$ cat src/rtl/mult_pkg.sv
// Shared definitions for the multiplier issue controller: state encoding,
// datapath widths and the default watchdog limit.
package mult_pkg;

  localparam int OP_W               = 32;
  localparam int PROD_W             = 64;
  localparam int DEF_TIMEOUT_CYCLES = 40;

  typedef enum logic [1:0] {
    IDLE = 2'd0,
    BUSY = 2'd1,
    RESP = 2'd2
  } state_e;

  function automatic logic is_zero_op(input logic [OP_W-1:0] a, input logic [OP_W-1:0] b);
    return (a == {OP_W{1'b0}}) || (b == {OP_W{1'b0}});
  endfunction

endpackage

$ cat src/rtl/mult_watchdog.sv
// Cycle watchdog for the multiplier: counts enabled cycles since the last clear
// and flags the cycle in which the count equals TIMEOUT_CYCLES-1.
module mult_watchdog #(
  parameter int TIMEOUT_CYCLES = 40
) (
  input  logic clk,
  input  logic reset,
  input  logic clear,
  input  logic enable,
  output logic terminal
);

  localparam int CNT_W = $clog2(TIMEOUT_CYCLES);

  logic [CNT_W-1:0] cnt_r;
  logic [CNT_W-1:0] cnt_nxt_s;

  assign cnt_nxt_s = cnt_r + CNT_W'(1);

  // Count register with a registered terminal flag that tracks the count value.
  always_ff @(posedge clk) begin
    if (reset) begin
      cnt_r    <= {CNT_W{1'b0}};
      terminal <= 1'b0;
    end else if (clear) begin
      cnt_r    <= {CNT_W{1'b0}};
      terminal <= 1'b0;
    end else if (enable && !terminal) begin
      cnt_r    <= cnt_nxt_s;
      terminal <= (cnt_nxt_s == CNT_W'(TIMEOUT_CYCLES - 1));
    end else begin
      cnt_r    <= cnt_r;
      terminal <= terminal;
    end
  end

endmodule

$ cat src/rtl/mult_issue_ctrl.sv
// Request/response sequencer for the iterative 32x32 signed multiplier.
// Optional build macro MULT_ZERO_BYPASS_EN answers zero-operand requests without launching the multiplier.
module mult_issue_ctrl
  import mult_pkg::*;
#(
  parameter int TAG_W          = 4,
  parameter int TIMEOUT_CYCLES = DEF_TIMEOUT_CYCLES
) (
  input  logic              clk,
  input  logic              reset,
  input  logic              req_valid,
  output logic              req_ready,
  input  logic [OP_W-1:0]   req_op1,
  input  logic [OP_W-1:0]   req_op2,
  input  logic [TAG_W-1:0]  req_tag,
  output logic              mult_begin,
  output logic [OP_W-1:0]   mult_op1,
  output logic [OP_W-1:0]   mult_op2,
  input  logic [PROD_W-1:0] mult_product,
  input  logic              mult_end,
  output logic              rsp_valid,
  input  logic              rsp_ready,
  output logic [OP_W-1:0]   rsp_hi,
  output logic [OP_W-1:0]   rsp_lo,
  output logic [TAG_W-1:0]  rsp_tag,
  output logic              rsp_timeout,
  output logic [OP_W-1:0]   hi_q,
  output logic [OP_W-1:0]   lo_q,
  output logic              busy
);

  state_e          state_r;
  logic [OP_W-1:0] op1_r;
  logic [OP_W-1:0] op2_r;
  logic            wd_clear_s;
  logic            wd_enable_s;
  logic            wd_term_s;

  // Operands stay in the latch registers for the whole BUSY phase.
  assign mult_op1    = op1_r;
  assign mult_op2    = op2_r;
  assign wd_clear_s  = (state_r == IDLE) && req_valid && req_ready;
  assign wd_enable_s = (state_r == BUSY);

  mult_watchdog #(
    .TIMEOUT_CYCLES(TIMEOUT_CYCLES)
  ) u_watchdog (
    .clk     (clk),
    .reset   (reset),
    .clear   (wd_clear_s),
    .enable  (wd_enable_s),
    .terminal(wd_term_s)
  );

  // Controller FSM with all handshake and response outputs registered.
  always_ff @(posedge clk) begin
    if (reset) begin
      state_r     <= IDLE;
      req_ready   <= 1'b1;
      mult_begin  <= 1'b0;
      rsp_valid   <= 1'b0;
      rsp_timeout <= 1'b0;
      rsp_hi      <= {OP_W{1'b0}};
      rsp_lo      <= {OP_W{1'b0}};
      rsp_tag     <= {TAG_W{1'b0}};
      hi_q        <= {OP_W{1'b0}};
      lo_q        <= {OP_W{1'b0}};
      op1_r       <= {OP_W{1'b0}};
      op2_r       <= {OP_W{1'b0}};
      busy        <= 1'b0;
    end else begin
      case (state_r)
        IDLE: begin
          if (req_valid && req_ready) begin
            op1_r     <= req_op1;
            op2_r     <= req_op2;
            rsp_tag   <= req_tag;
            req_ready <= 1'b0;
            busy      <= 1'b1;
`ifdef MULT_ZERO_BYPASS_EN
            if (is_zero_op(req_op1, req_op2)) begin
              rsp_hi      <= {OP_W{1'b0}};
              rsp_lo      <= {OP_W{1'b0}};
              rsp_timeout <= 1'b0;
              rsp_valid   <= 1'b1;
              state_r     <= RESP;
            end else begin
              mult_begin <= 1'b1;
              state_r    <= BUSY;
            end
`else
            mult_begin <= 1'b1;
            state_r    <= BUSY;
`endif
          end
        end
        BUSY: begin
          // The product is final in the very cycle mult_end is seen.
          if (mult_end) begin
            rsp_hi      <= mult_product[PROD_W-1:OP_W];
            rsp_lo      <= mult_product[OP_W-1:0];
            rsp_timeout <= 1'b0;
            rsp_valid   <= 1'b1;
            mult_begin  <= 1'b0;
            state_r     <= RESP;
          end else if (wd_term_s) begin
            rsp_hi      <= {OP_W{1'b0}};
            rsp_lo      <= {OP_W{1'b0}};
            rsp_timeout <= 1'b1;
            rsp_valid   <= 1'b1;
            mult_begin  <= 1'b0;
            state_r     <= RESP;
          end
        end
        RESP: begin
          if (rsp_ready) begin
            if (!rsp_timeout) begin
              hi_q <= rsp_hi;
              lo_q <= rsp_lo;
            end
            rsp_valid <= 1'b0;
            req_ready <= 1'b1;
            busy      <= 1'b0;
            state_r   <= IDLE;
          end
        end
        default: begin
          state_r    <= IDLE;
          req_ready  <= 1'b1;
          mult_begin <= 1'b0;
          rsp_valid  <= 1'b0;
          busy       <= 1'b0;
        end
      endcase
    end
  end

endmodule
$ cat config.mk
export PLATFORM = asap7
export DESIGN_NAME = mult_issue_ctrl
export DESIGN_NICKNAME = d
export VERILOG_FILES = /design/src/rtl/mult_pkg.sv /design/src/rtl/mult_watchdog.sv /design/src/rtl/mult_issue_ctrl.sv
export SDC_FILE = /design/constraint.sdc
export NUM_CORES = 1
export LEC_CHECK = 0
export BUFFER_PORTS_ARGS = -buffer_cell BUFx3_ASAP7_75t_R
export CAP_MARGIN = 20
export CORE_MARGIN = 1.2
export CORE_UTILIZATION = 50
export CORNER = TC
export CTS_BUF_LIST = BUFx4_ASAP7_75t_R BUFx8_ASAP7_75t_R BUFx16f_ASAP7_75t_R
export DETAILED_ROUTE_END_ITERATION = 6
export GPL_ROUTABILITY_DRIVEN = 0
export PLACE_DENSITY = 0.8
export SLEW_MARGIN = 20
export SYNTH_ARGS = -nofsm -noshare
export SYNTH_HDL_FRONTEND = slang
export SYNTH_SLANG_ARGS = --single-unit
$ cat constraint.sdc
# times in ps, capacitances in fF
create_clock -name clk -period 733 [get_ports clk]
set_input_delay 183.25 -clock clk [delete_from_list [all_inputs] [get_ports clk]]
set_output_delay 183.25 -clock clk [all_outputs]
set_load 1 [all_outputs]
* Word-level counts from Yosys, hierarchy flattened
Cells that the tools add are included.
** Operators by class
- Equal/unequal tests :: 6
- Muxes and demuxes :: 21
- Bitwise operators :: 4
- Reductions and logical operators :: 15
- $add $sub $neg :: 1
** Operator list (number)
- 32-bit two-way mux :: 3
- 3-bit AND reduction :: 5
- 1-bit one-hot mux with 3 select lines :: 4
- 1-bit two-way mux :: 9
- 2-bit two-way mux :: 4
- 6-bit by 1-bit adder with 6-bit output, second input constant :: 1
- 6-bit == test, second input constant :: 1
- 2-bit one-hot mux with 3 select lines :: 1
- 1-bit logical AND :: 4
- 1-bit NOT :: 4
- 2-bit AND reduction :: 2
- 3-bit inequality test, second input constant :: 1
- 2-bit by 1-bit == test with 1-bit output, second input constant :: 1
- 2-bit == test, second input constant :: 1
- 2-bit logical NOT :: 1
- 2-bit by 1-bit inequality test with 1-bit output, second input constant :: 1
- 2-bit inequality test, second input constant :: 1
- 2-bit nonzero test :: 1
- 2-bit OR reduction :: 1
- 1-bit logical NOT :: 1
** Word-level totals
- Input bits :: 137
- Bits in registers :: 210
- Output and inout port bits :: 201
- Word-level logic and storage cells :: 62

* Logic depth before layout (Yosys ltp)
Gate-level depths: netlist of the first run.
- Word-level depth :: 4
- Depth in mapped cells :: 7
- Mapped depth without buffers :: 4

* Modules after synthesis
Synthesis of the first run repeated with hierarchy kept, for this count alone.
** Unflattened totals
- Cells, all modules :: 904
- Area, all modules :: 127.444 µm²
** Modules (own cells, without submodules)
- mult_issue_ctrl :: cells each 862, area each 121.830 µm², times used 1, seq. area each 59.195 µm²
- mult_watchdog :: cells each 42, area each 5.613 µm², times used 1, seq. area each 2.041 µm²

* Worst setup path after synthesis of the first run
No wires, ideal clock.
- Kind :: in2reg
- Start point :: input port req_valid
- End point :: register u_watchdog.cnt_r[1]
- Stages :: 5
- Arrival :: 337.9 ps
- Setup slack :: 388.3 ps
- Setup time :: 6.8 ps
- Buffers on the path :: 1
- Cells stage by stage :: INVx1 > OR4x2 > BUFx6f > AND2x4 > OA211x2
** On the way
- Longest elaborated chain between the ends :: 3
** RTL lines
- from (decl) :: line mult_issue_ctrl.sv:11 : input logic req_valid,
- 1-bit logical AND (2 in series) :: line mult_issue_ctrl.sv:42 : assign wd_clear_s = (state_r == IDLE) && req_valid && req_ready;
- 2-bit OR reduction (no source line)
- to (signal assigned) :: line mult_watchdog.sv:26 : cnt_r <= {CNT_W{1'b0}};
- to (signal assigned) :: line mult_watchdog.sv:29 : cnt_r <= cnt_nxt_s;
- to (signal assigned) :: line mult_watchdog.sv:32 : cnt_r <= cnt_r;
- to (decl) :: line mult_watchdog.sv:15 : logic [CNT_W-1:0] cnt_r;
No other way between the ends.
A chain may end at the register's enable or synchronous reset.

* Final worst setup path of the first run
- Start point :: input port reset
- End point :: register hi_q[19]
** RTL lines
- from (decl) :: line mult_issue_ctrl.sv:10 : input logic reset,
- to (signal assigned) :: line mult_issue_ctrl.sv:66 : hi_q <= {OP_W{1'b0}};
- to (signal assigned) :: line mult_issue_ctrl.sv:118 : hi_q <= rsp_hi;
- to (decl) :: line mult_issue_ctrl.sv:27 : output logic [OP_W-1:0] hi_q,
No word-level cell between the ends.

==> results of run 1 <==
==> cells in the final DEF (no fill, tap or decap) <==
cell / instances
INVx1: 209
AO32x1: 1
OR2x2: 70
NOR2x1: 1
AO22x1: 64
BUFx3: 338
BUFx10: 1
OA211x2: 134
AND3x1: 6
NAND2x1: 67
AO21x1: 3
AO211x2: 1
BUFx4: 10
AND2x4: 1
AND2x2: 66
INVx5: 1
OR5x1: 1
AND4x2: 2
BUFx8: 28
DFFHQNx1: 210
XOR2x2: 1
BUFx24: 2
OA21x2: 7
BUFx16f: 2
INVx3: 1
OAI21x1: 3
OR4x1: 1
BUFx6f: 2
AND5x1: 2
AOI21x1: 1
AOI211x1: 1
OR3x1: 4
BUFx12f: 2
OR4x2: 1
==> layer usage <==
layer	vias up	wire length (um)	share of wire	GRT usage
M6	0	0	0	0
M7	-	0	0	0
M4	295	332	0.12	0.0441
M1	3567	-	-	-
M5	2	328	0.11	0.0628
M3	608	1220	0.43	0.183
M2	4559	979	0.34	0.209
==> power by group <==
| group | switching, mW | internal [mW] | total [mW] |
|---|---|---|---|
| clock network | 0.114 | 0.161 | 0.275 |
| logic | 0.0491 | 0.0715 | 0.121 |
| registers | 0.00767 | 0.370 | 0.377 |
==> flip-flops by register name, indices dropped and copies added, names as in the netlist, 2 cells and up <==
signal            flops
hi_q                 32
lo_q                 32
mult_op1             32
mult_op2             32
rsp_hi               32
rsp_lo               32
u_watchdog.cnt_r      6
rsp_tag               4
state_r               2
==> worst paths after layout <==
| kind | from | end | cells past startpoint |
|---|---|---|---|
| setup / recovery | reset | hi_q[19] | 4 |
| hold / removal | rsp_timeout | rsp_timeout | 1 |
| setup reg to reg | state_r[0] | rsp_lo[24] | 5 |
| hold reg to reg | rsp_timeout | rsp_timeout | 1 |
==> cells by family (layout without fill, tap and decap cells) <==
kind of cell,count (synthesis),in the layout,synth area share
buffers and inverters,278,596,0.122
AOI/OAI and AO/OA,215,215,0.213
xor gates and xnor gates,1,1,0.00132
DFF,210,210,0.502
and+or+nand+nor,222,222,0.161
==> cell type report <==
cell class                      instances  area share
Tap cell                              114      0.0211
Inverter                              211      0.0591
Sequential cell                       210       0.388
Clock buffer                           39      0.0396
Multi-Input combinational cell        438       0.291
Timing Repair Buffer                  346       0.202
==> cell usage after synthesis, types with 4 or more instances <==
cell type	instances
NAND2x1	67
OA21x2	7
BUFx3	8
OR3x1	4
BUFx2	51
BUFx6f	8
AND3x1	6
OA211x2	134
DFFHQNx1	210
OR2x2	70
AND2x2	66
AO22x1	64
INVx1	210
==> results_dict.tcl, run 1 <==
set metrics [dict create \
    fin_ws_ps 281 \
    netlist.area_leader.share 0.502 \
    wl_per_cell_um 2.11 \
    synth_nets 1063 \
    areaGrowthSynthToFinish_pct 29.4 \
    dpl.hpwl_um 2060 \
    ff_latch_area_um2 61.2 \
    max-clock-path-buffers 3 \
    max_freq_mhz 2210 \
    power_density_mw_per_mm2 4900 \
    arrival_ps 537 \
    io_pins 338 \
    n_fill_cell 1228 \
    yosysWarnings 1 \
    ys_top_cells_by_area "DFFHQNx1, OA211x2, INVx1" \
    numCtsBuffers 26 \
    worstSetupStartpointType "input port" \
    post_cts_resized 0 \
    postCtsHoldBufs 0 \
    viasPerCell 6.65 \
    setup_viol_count_final 0 \
    grt_first_pass_wirelength_um 4260 \
    finish.utilization 0.659 \
    initial_core_util 0.509 \
    multi_input_area_um2 45.8 \
    min_period_ps 452 \
    cts.clk_slew.worst_paths_ps 15 \
    post-route-drc-count 0 \
    cap_violations 0 \
    finalPower_mw 0.773 \
    layout.nets 1370 \
    first_pass_iters 4 \
    fp.coreArea_um2 239 \
    die_x_um 18.0 \
    io_buffers 337 \
    ir_drop_mv 2.62 \
    syn_area_per_cell_um2 0.132 \
    slew_viol_final 0 \
    yosysTopAreaCell "DFFHQNx1" \
    wl_um 2860 \
    die_y_um 18.0 \
    netlist_area_um2 122 \
    regToRegSetupSlack_ps 357 \
    power_leakage_nw 170 \
    drive_gt1_frac 0.539 \
    tns_ps 0 \
    rows 57 \
    numClockSinks 210 \
    cts_setup_buffers 0 \
    grt_remaining_overflow 0 \
    hold_ws_ps 64.6 \
    syn_inst 926 \
    vias 9031 \
    hold_class "flop to flop" \
    clkLatencyLatePin_ps 97 \
    crit_family "buffers and inverters" \
    synth-seq-cells 210 \
    worstSetupEndpointType "flop" \
    ys_seq_area_frac 0.502 \
    pre_cts_slack_ps 289 \
    slowest_delay_ps 96 \
    grt_pass1_vias 8229 \
    dp.cells 1313 \
    clock-skew-final_ps 8.25 \
    clock-root-buffer "BUFx4" \
    placed_area_um2 150 \
    async_flop_share 0 \
    track_usage 0.100 \
    ant_nets 0 \
    finalHoldViolCount 0 \
    outcome "completed" \
    fin_crit_sh 0.616 \
    path_cells "BUFx3, INVx3, BUFx6f, OA211x2" \
    dr.first_iter.drc_count 196 \
    grt_max_degree 129 \
    required_ps 819 \
    yosys_most_used_dff "DFFHQNx1" \
    finalNonFillerCells 1358 \
    rsz0062_at_grt "false" \
    cp_max_fo 105 \
    final_cell_area_um2 158 \
    crit_buf_inv 3 \
    cts_tree "built" \
    tightest_slew_ps 276 \
    htreeDepth 1 \
    ys_types 28 \
    relSlewSlack 0.138 \
    critPathKind "input port to flop" \
    crit_path_top_delay_cell "OA211x2" \
    die_area_um2 325 \
    diodes 0 \
]
(Power assumes the default switching activity.)
==> run 2: changes to the inputs <==
--- a/config.mk
+++ b/config.mk
@@ -8,12 +8,12 @@
 export BUFFER_PORTS_ARGS = -buffer_cell BUFx3_ASAP7_75t_R
 export CAP_MARGIN = 20
 export CORE_MARGIN = 1.2
-export CORE_UTILIZATION = 50
+export CORE_UTILIZATION = 46
 export CORNER = TC
 export CTS_BUF_LIST = BUFx4_ASAP7_75t_R BUFx8_ASAP7_75t_R BUFx16f_ASAP7_75t_R
 export DETAILED_ROUTE_END_ITERATION = 6
 export GPL_ROUTABILITY_DRIVEN = 0
-export PLACE_DENSITY = 0.8
+export PLACE_DENSITY = 0.78
 export SLEW_MARGIN = 20
 export SYNTH_ARGS = -nofsm -noshare
 export SYNTH_HDL_FRONTEND = slang
==> constraint.sdc (replaced) <==
# times in ps, capacitances in fF
create_clock -name clk -period 370 [get_ports clk]
set_input_delay 92.5 -clock clk [delete_from_list [all_inputs] [get_ports clk]]
set_output_delay 92.5 -clock clk [all_outputs]
set_load 1 [all_outputs]
==> run 2 against run 1 <==
  * Worst setup slack worse by 240 ps
  * Register-to-register slack worse by 310 ps
  * Worst hold slack worse by 54 ps
  * Clock power rose by 120%
  * Clock skew decreased by 0.41 ps
  * Core utilization is 4.3 points lower
  * Critical endpoint is now mult_op1[20]
==> results_dict.tcl, run 2 (synthesis results as in run 1) <==
set metrics [dict create \
    m4_usage 0.0383 \
    placed_area_um2 152 \
    max_freq_mhz 3060 \
    final_cell_area_um2 159 \
    hold_class "input port to flop" \
    busiest_layer "M2" \
    viasPerCell 6.60 \
    final_common_cell "BUFx3" \
    wl_um 2900 \
    initial_core_util 0.472 \
    drive_gt1_frac 0.544 \
    crit_path_top_delay_cell "DFFHQNx1" \
    tightest_slew_ps 165 \
    fin_crit_sh 0.884 \
    htreeDepth 1 \
    die_area_um2 349 \
    clock-skew-final_ps 7.83 \
    power_density_mw_per_mm2 9980 \
    post-route-drc-count 0 \
    areaGrowthSynthToFinish_pct 30.3 \
    cap_violations 0 \
    vias 9090 \
    worstSetupStartpointType "flop" \
    clkLatencyLatePin_ps 97 \
    slowest_delay_ps 87 \
    final_cell_mix "BUFx3, DFFHQNx1, INVx1, OA211x2, OR2x2" \
    grt_first_pass_wirelength_um 4380 \
    ant_nets 0 \
    rsz0062_at_grt "false" \
    whs_path_depth 2 \
    diodes 0 \
    pre_cts_slack_ps 69.8 \
    grt_max_degree 71 \
    worstSetupEndpointType "flop" \
    power_leakage_nw 171 \
    max-clock-path-buffers 3 \
    layout.nets 1379 \
    path_cells "INVx1, OR4x2, BUFx6f, OR2x2, OA211x2" \
    grt_pass1_vias 8586 \
    first_pass_iters 4 \
    finalHoldViolCount 0 \
    n_fill_cell 1304 \
    reg2reg_depth 5 \
    cp_max_fo 70 \
    use_m3 0.181 \
    setup_viol_count_final 0 \
    critPathKind "flop to flop" \
    rows 59 \
    tns_ps 0 \
    wl_m2_um 986 \
    multi_input_area_um2 45.8 \
    slew_viol_final 0 \
    relSlewSlack 0.485 \
    min_period_ps 327 \
    cts.clk_slew.worst_paths_ps 15 \
    ff_latch_area_um2 61.2 \
    arrival_ps 412 \
    outcome "completed" \
    numCtsBuffers 26 \
    ir_drop_mv 6.71 \
    dr.first_iter.drc_count 239 \
    die_x_um 18.7 \
    post_cts_resized 0 \
    numClockSinks 210 \
    io_buffers 337 \
    grt_remaining_overflow 0 \
    cts_tree "built" \
    wl_per_cell_um 2.10 \
    dpl.hpwl_um 2170 \
    fp.coreArea_um2 258 \
    wl_m4_um 303 \
    postCtsHoldBufs 0 \
    io_pins 338 \
    track_usage 0.0966 \
    die_y_um 18.7 \
    cts_setup_buffers 0 \
    fin_ws_ps 43.0 \
    gr-usage-m2 0.198 \
    required_ps 455 \
    clock-root-buffer "BUFx4" \
    wl_m3_um 1260 \
]
[run 2: per-layer routing]
metal  share of wire  vias to the layer above
M1                 -                     3591
M2              0.34                     4611
M3              0.43                      595
M4              0.10                      289
M5              0.12                        2
M6                 0                        2
M7           0.00035                        -
[run 2: critical path, delay by kind of cell, from the launching register on]
family	cells	cell delay [ps]
flip-flops	1	87
AO/OA/AOI/OAI	1	35
AND/OR/NAND/NOR	2	95
buffers and inverters	2	67
[run 2: path summary, 6_finish.rpt]
check	from	to	slack [ps]
max	state_r[0]	mult_op1[20]	43
min	reset	state_r[1]	10
max reg2reg	state_r[0]	mult_op1[20]	43
min reg2reg	rsp_timeout	rsp_timeout	64
[run 2: layout make-up]
type	count	area share
multi-input cells	438	0.288
flip-flops and latches	210	0.385
clock buffers	45	0.0454
well taps	118	0.0217
repair buffers	355	0.200
inverters	211	0.0587
[run 2: power by group]
part | leakage (nW) | internal (mW) | switching [mW]
sequential | 46.6 | 0.732 | 0.0152
clock | 9.70 | 0.369 | 0.233
combinational | 114 | 0.138 | 0.0974
total | 171 | 1.24 | 0.345
[run 2: stage by stage]
step,hold WS (ps),instances,power [mW],util
after floorplan,59.0,926,0.908,-
after global placement,63.3,1332,1.00,0.588
after detailed placement,63.5,1332,1.01,0.588
after CTS,7.10,1377,1.59,0.616
after global routing,2.57,1377,1.63,0.616
final,10.1,1377,1.58,0.616
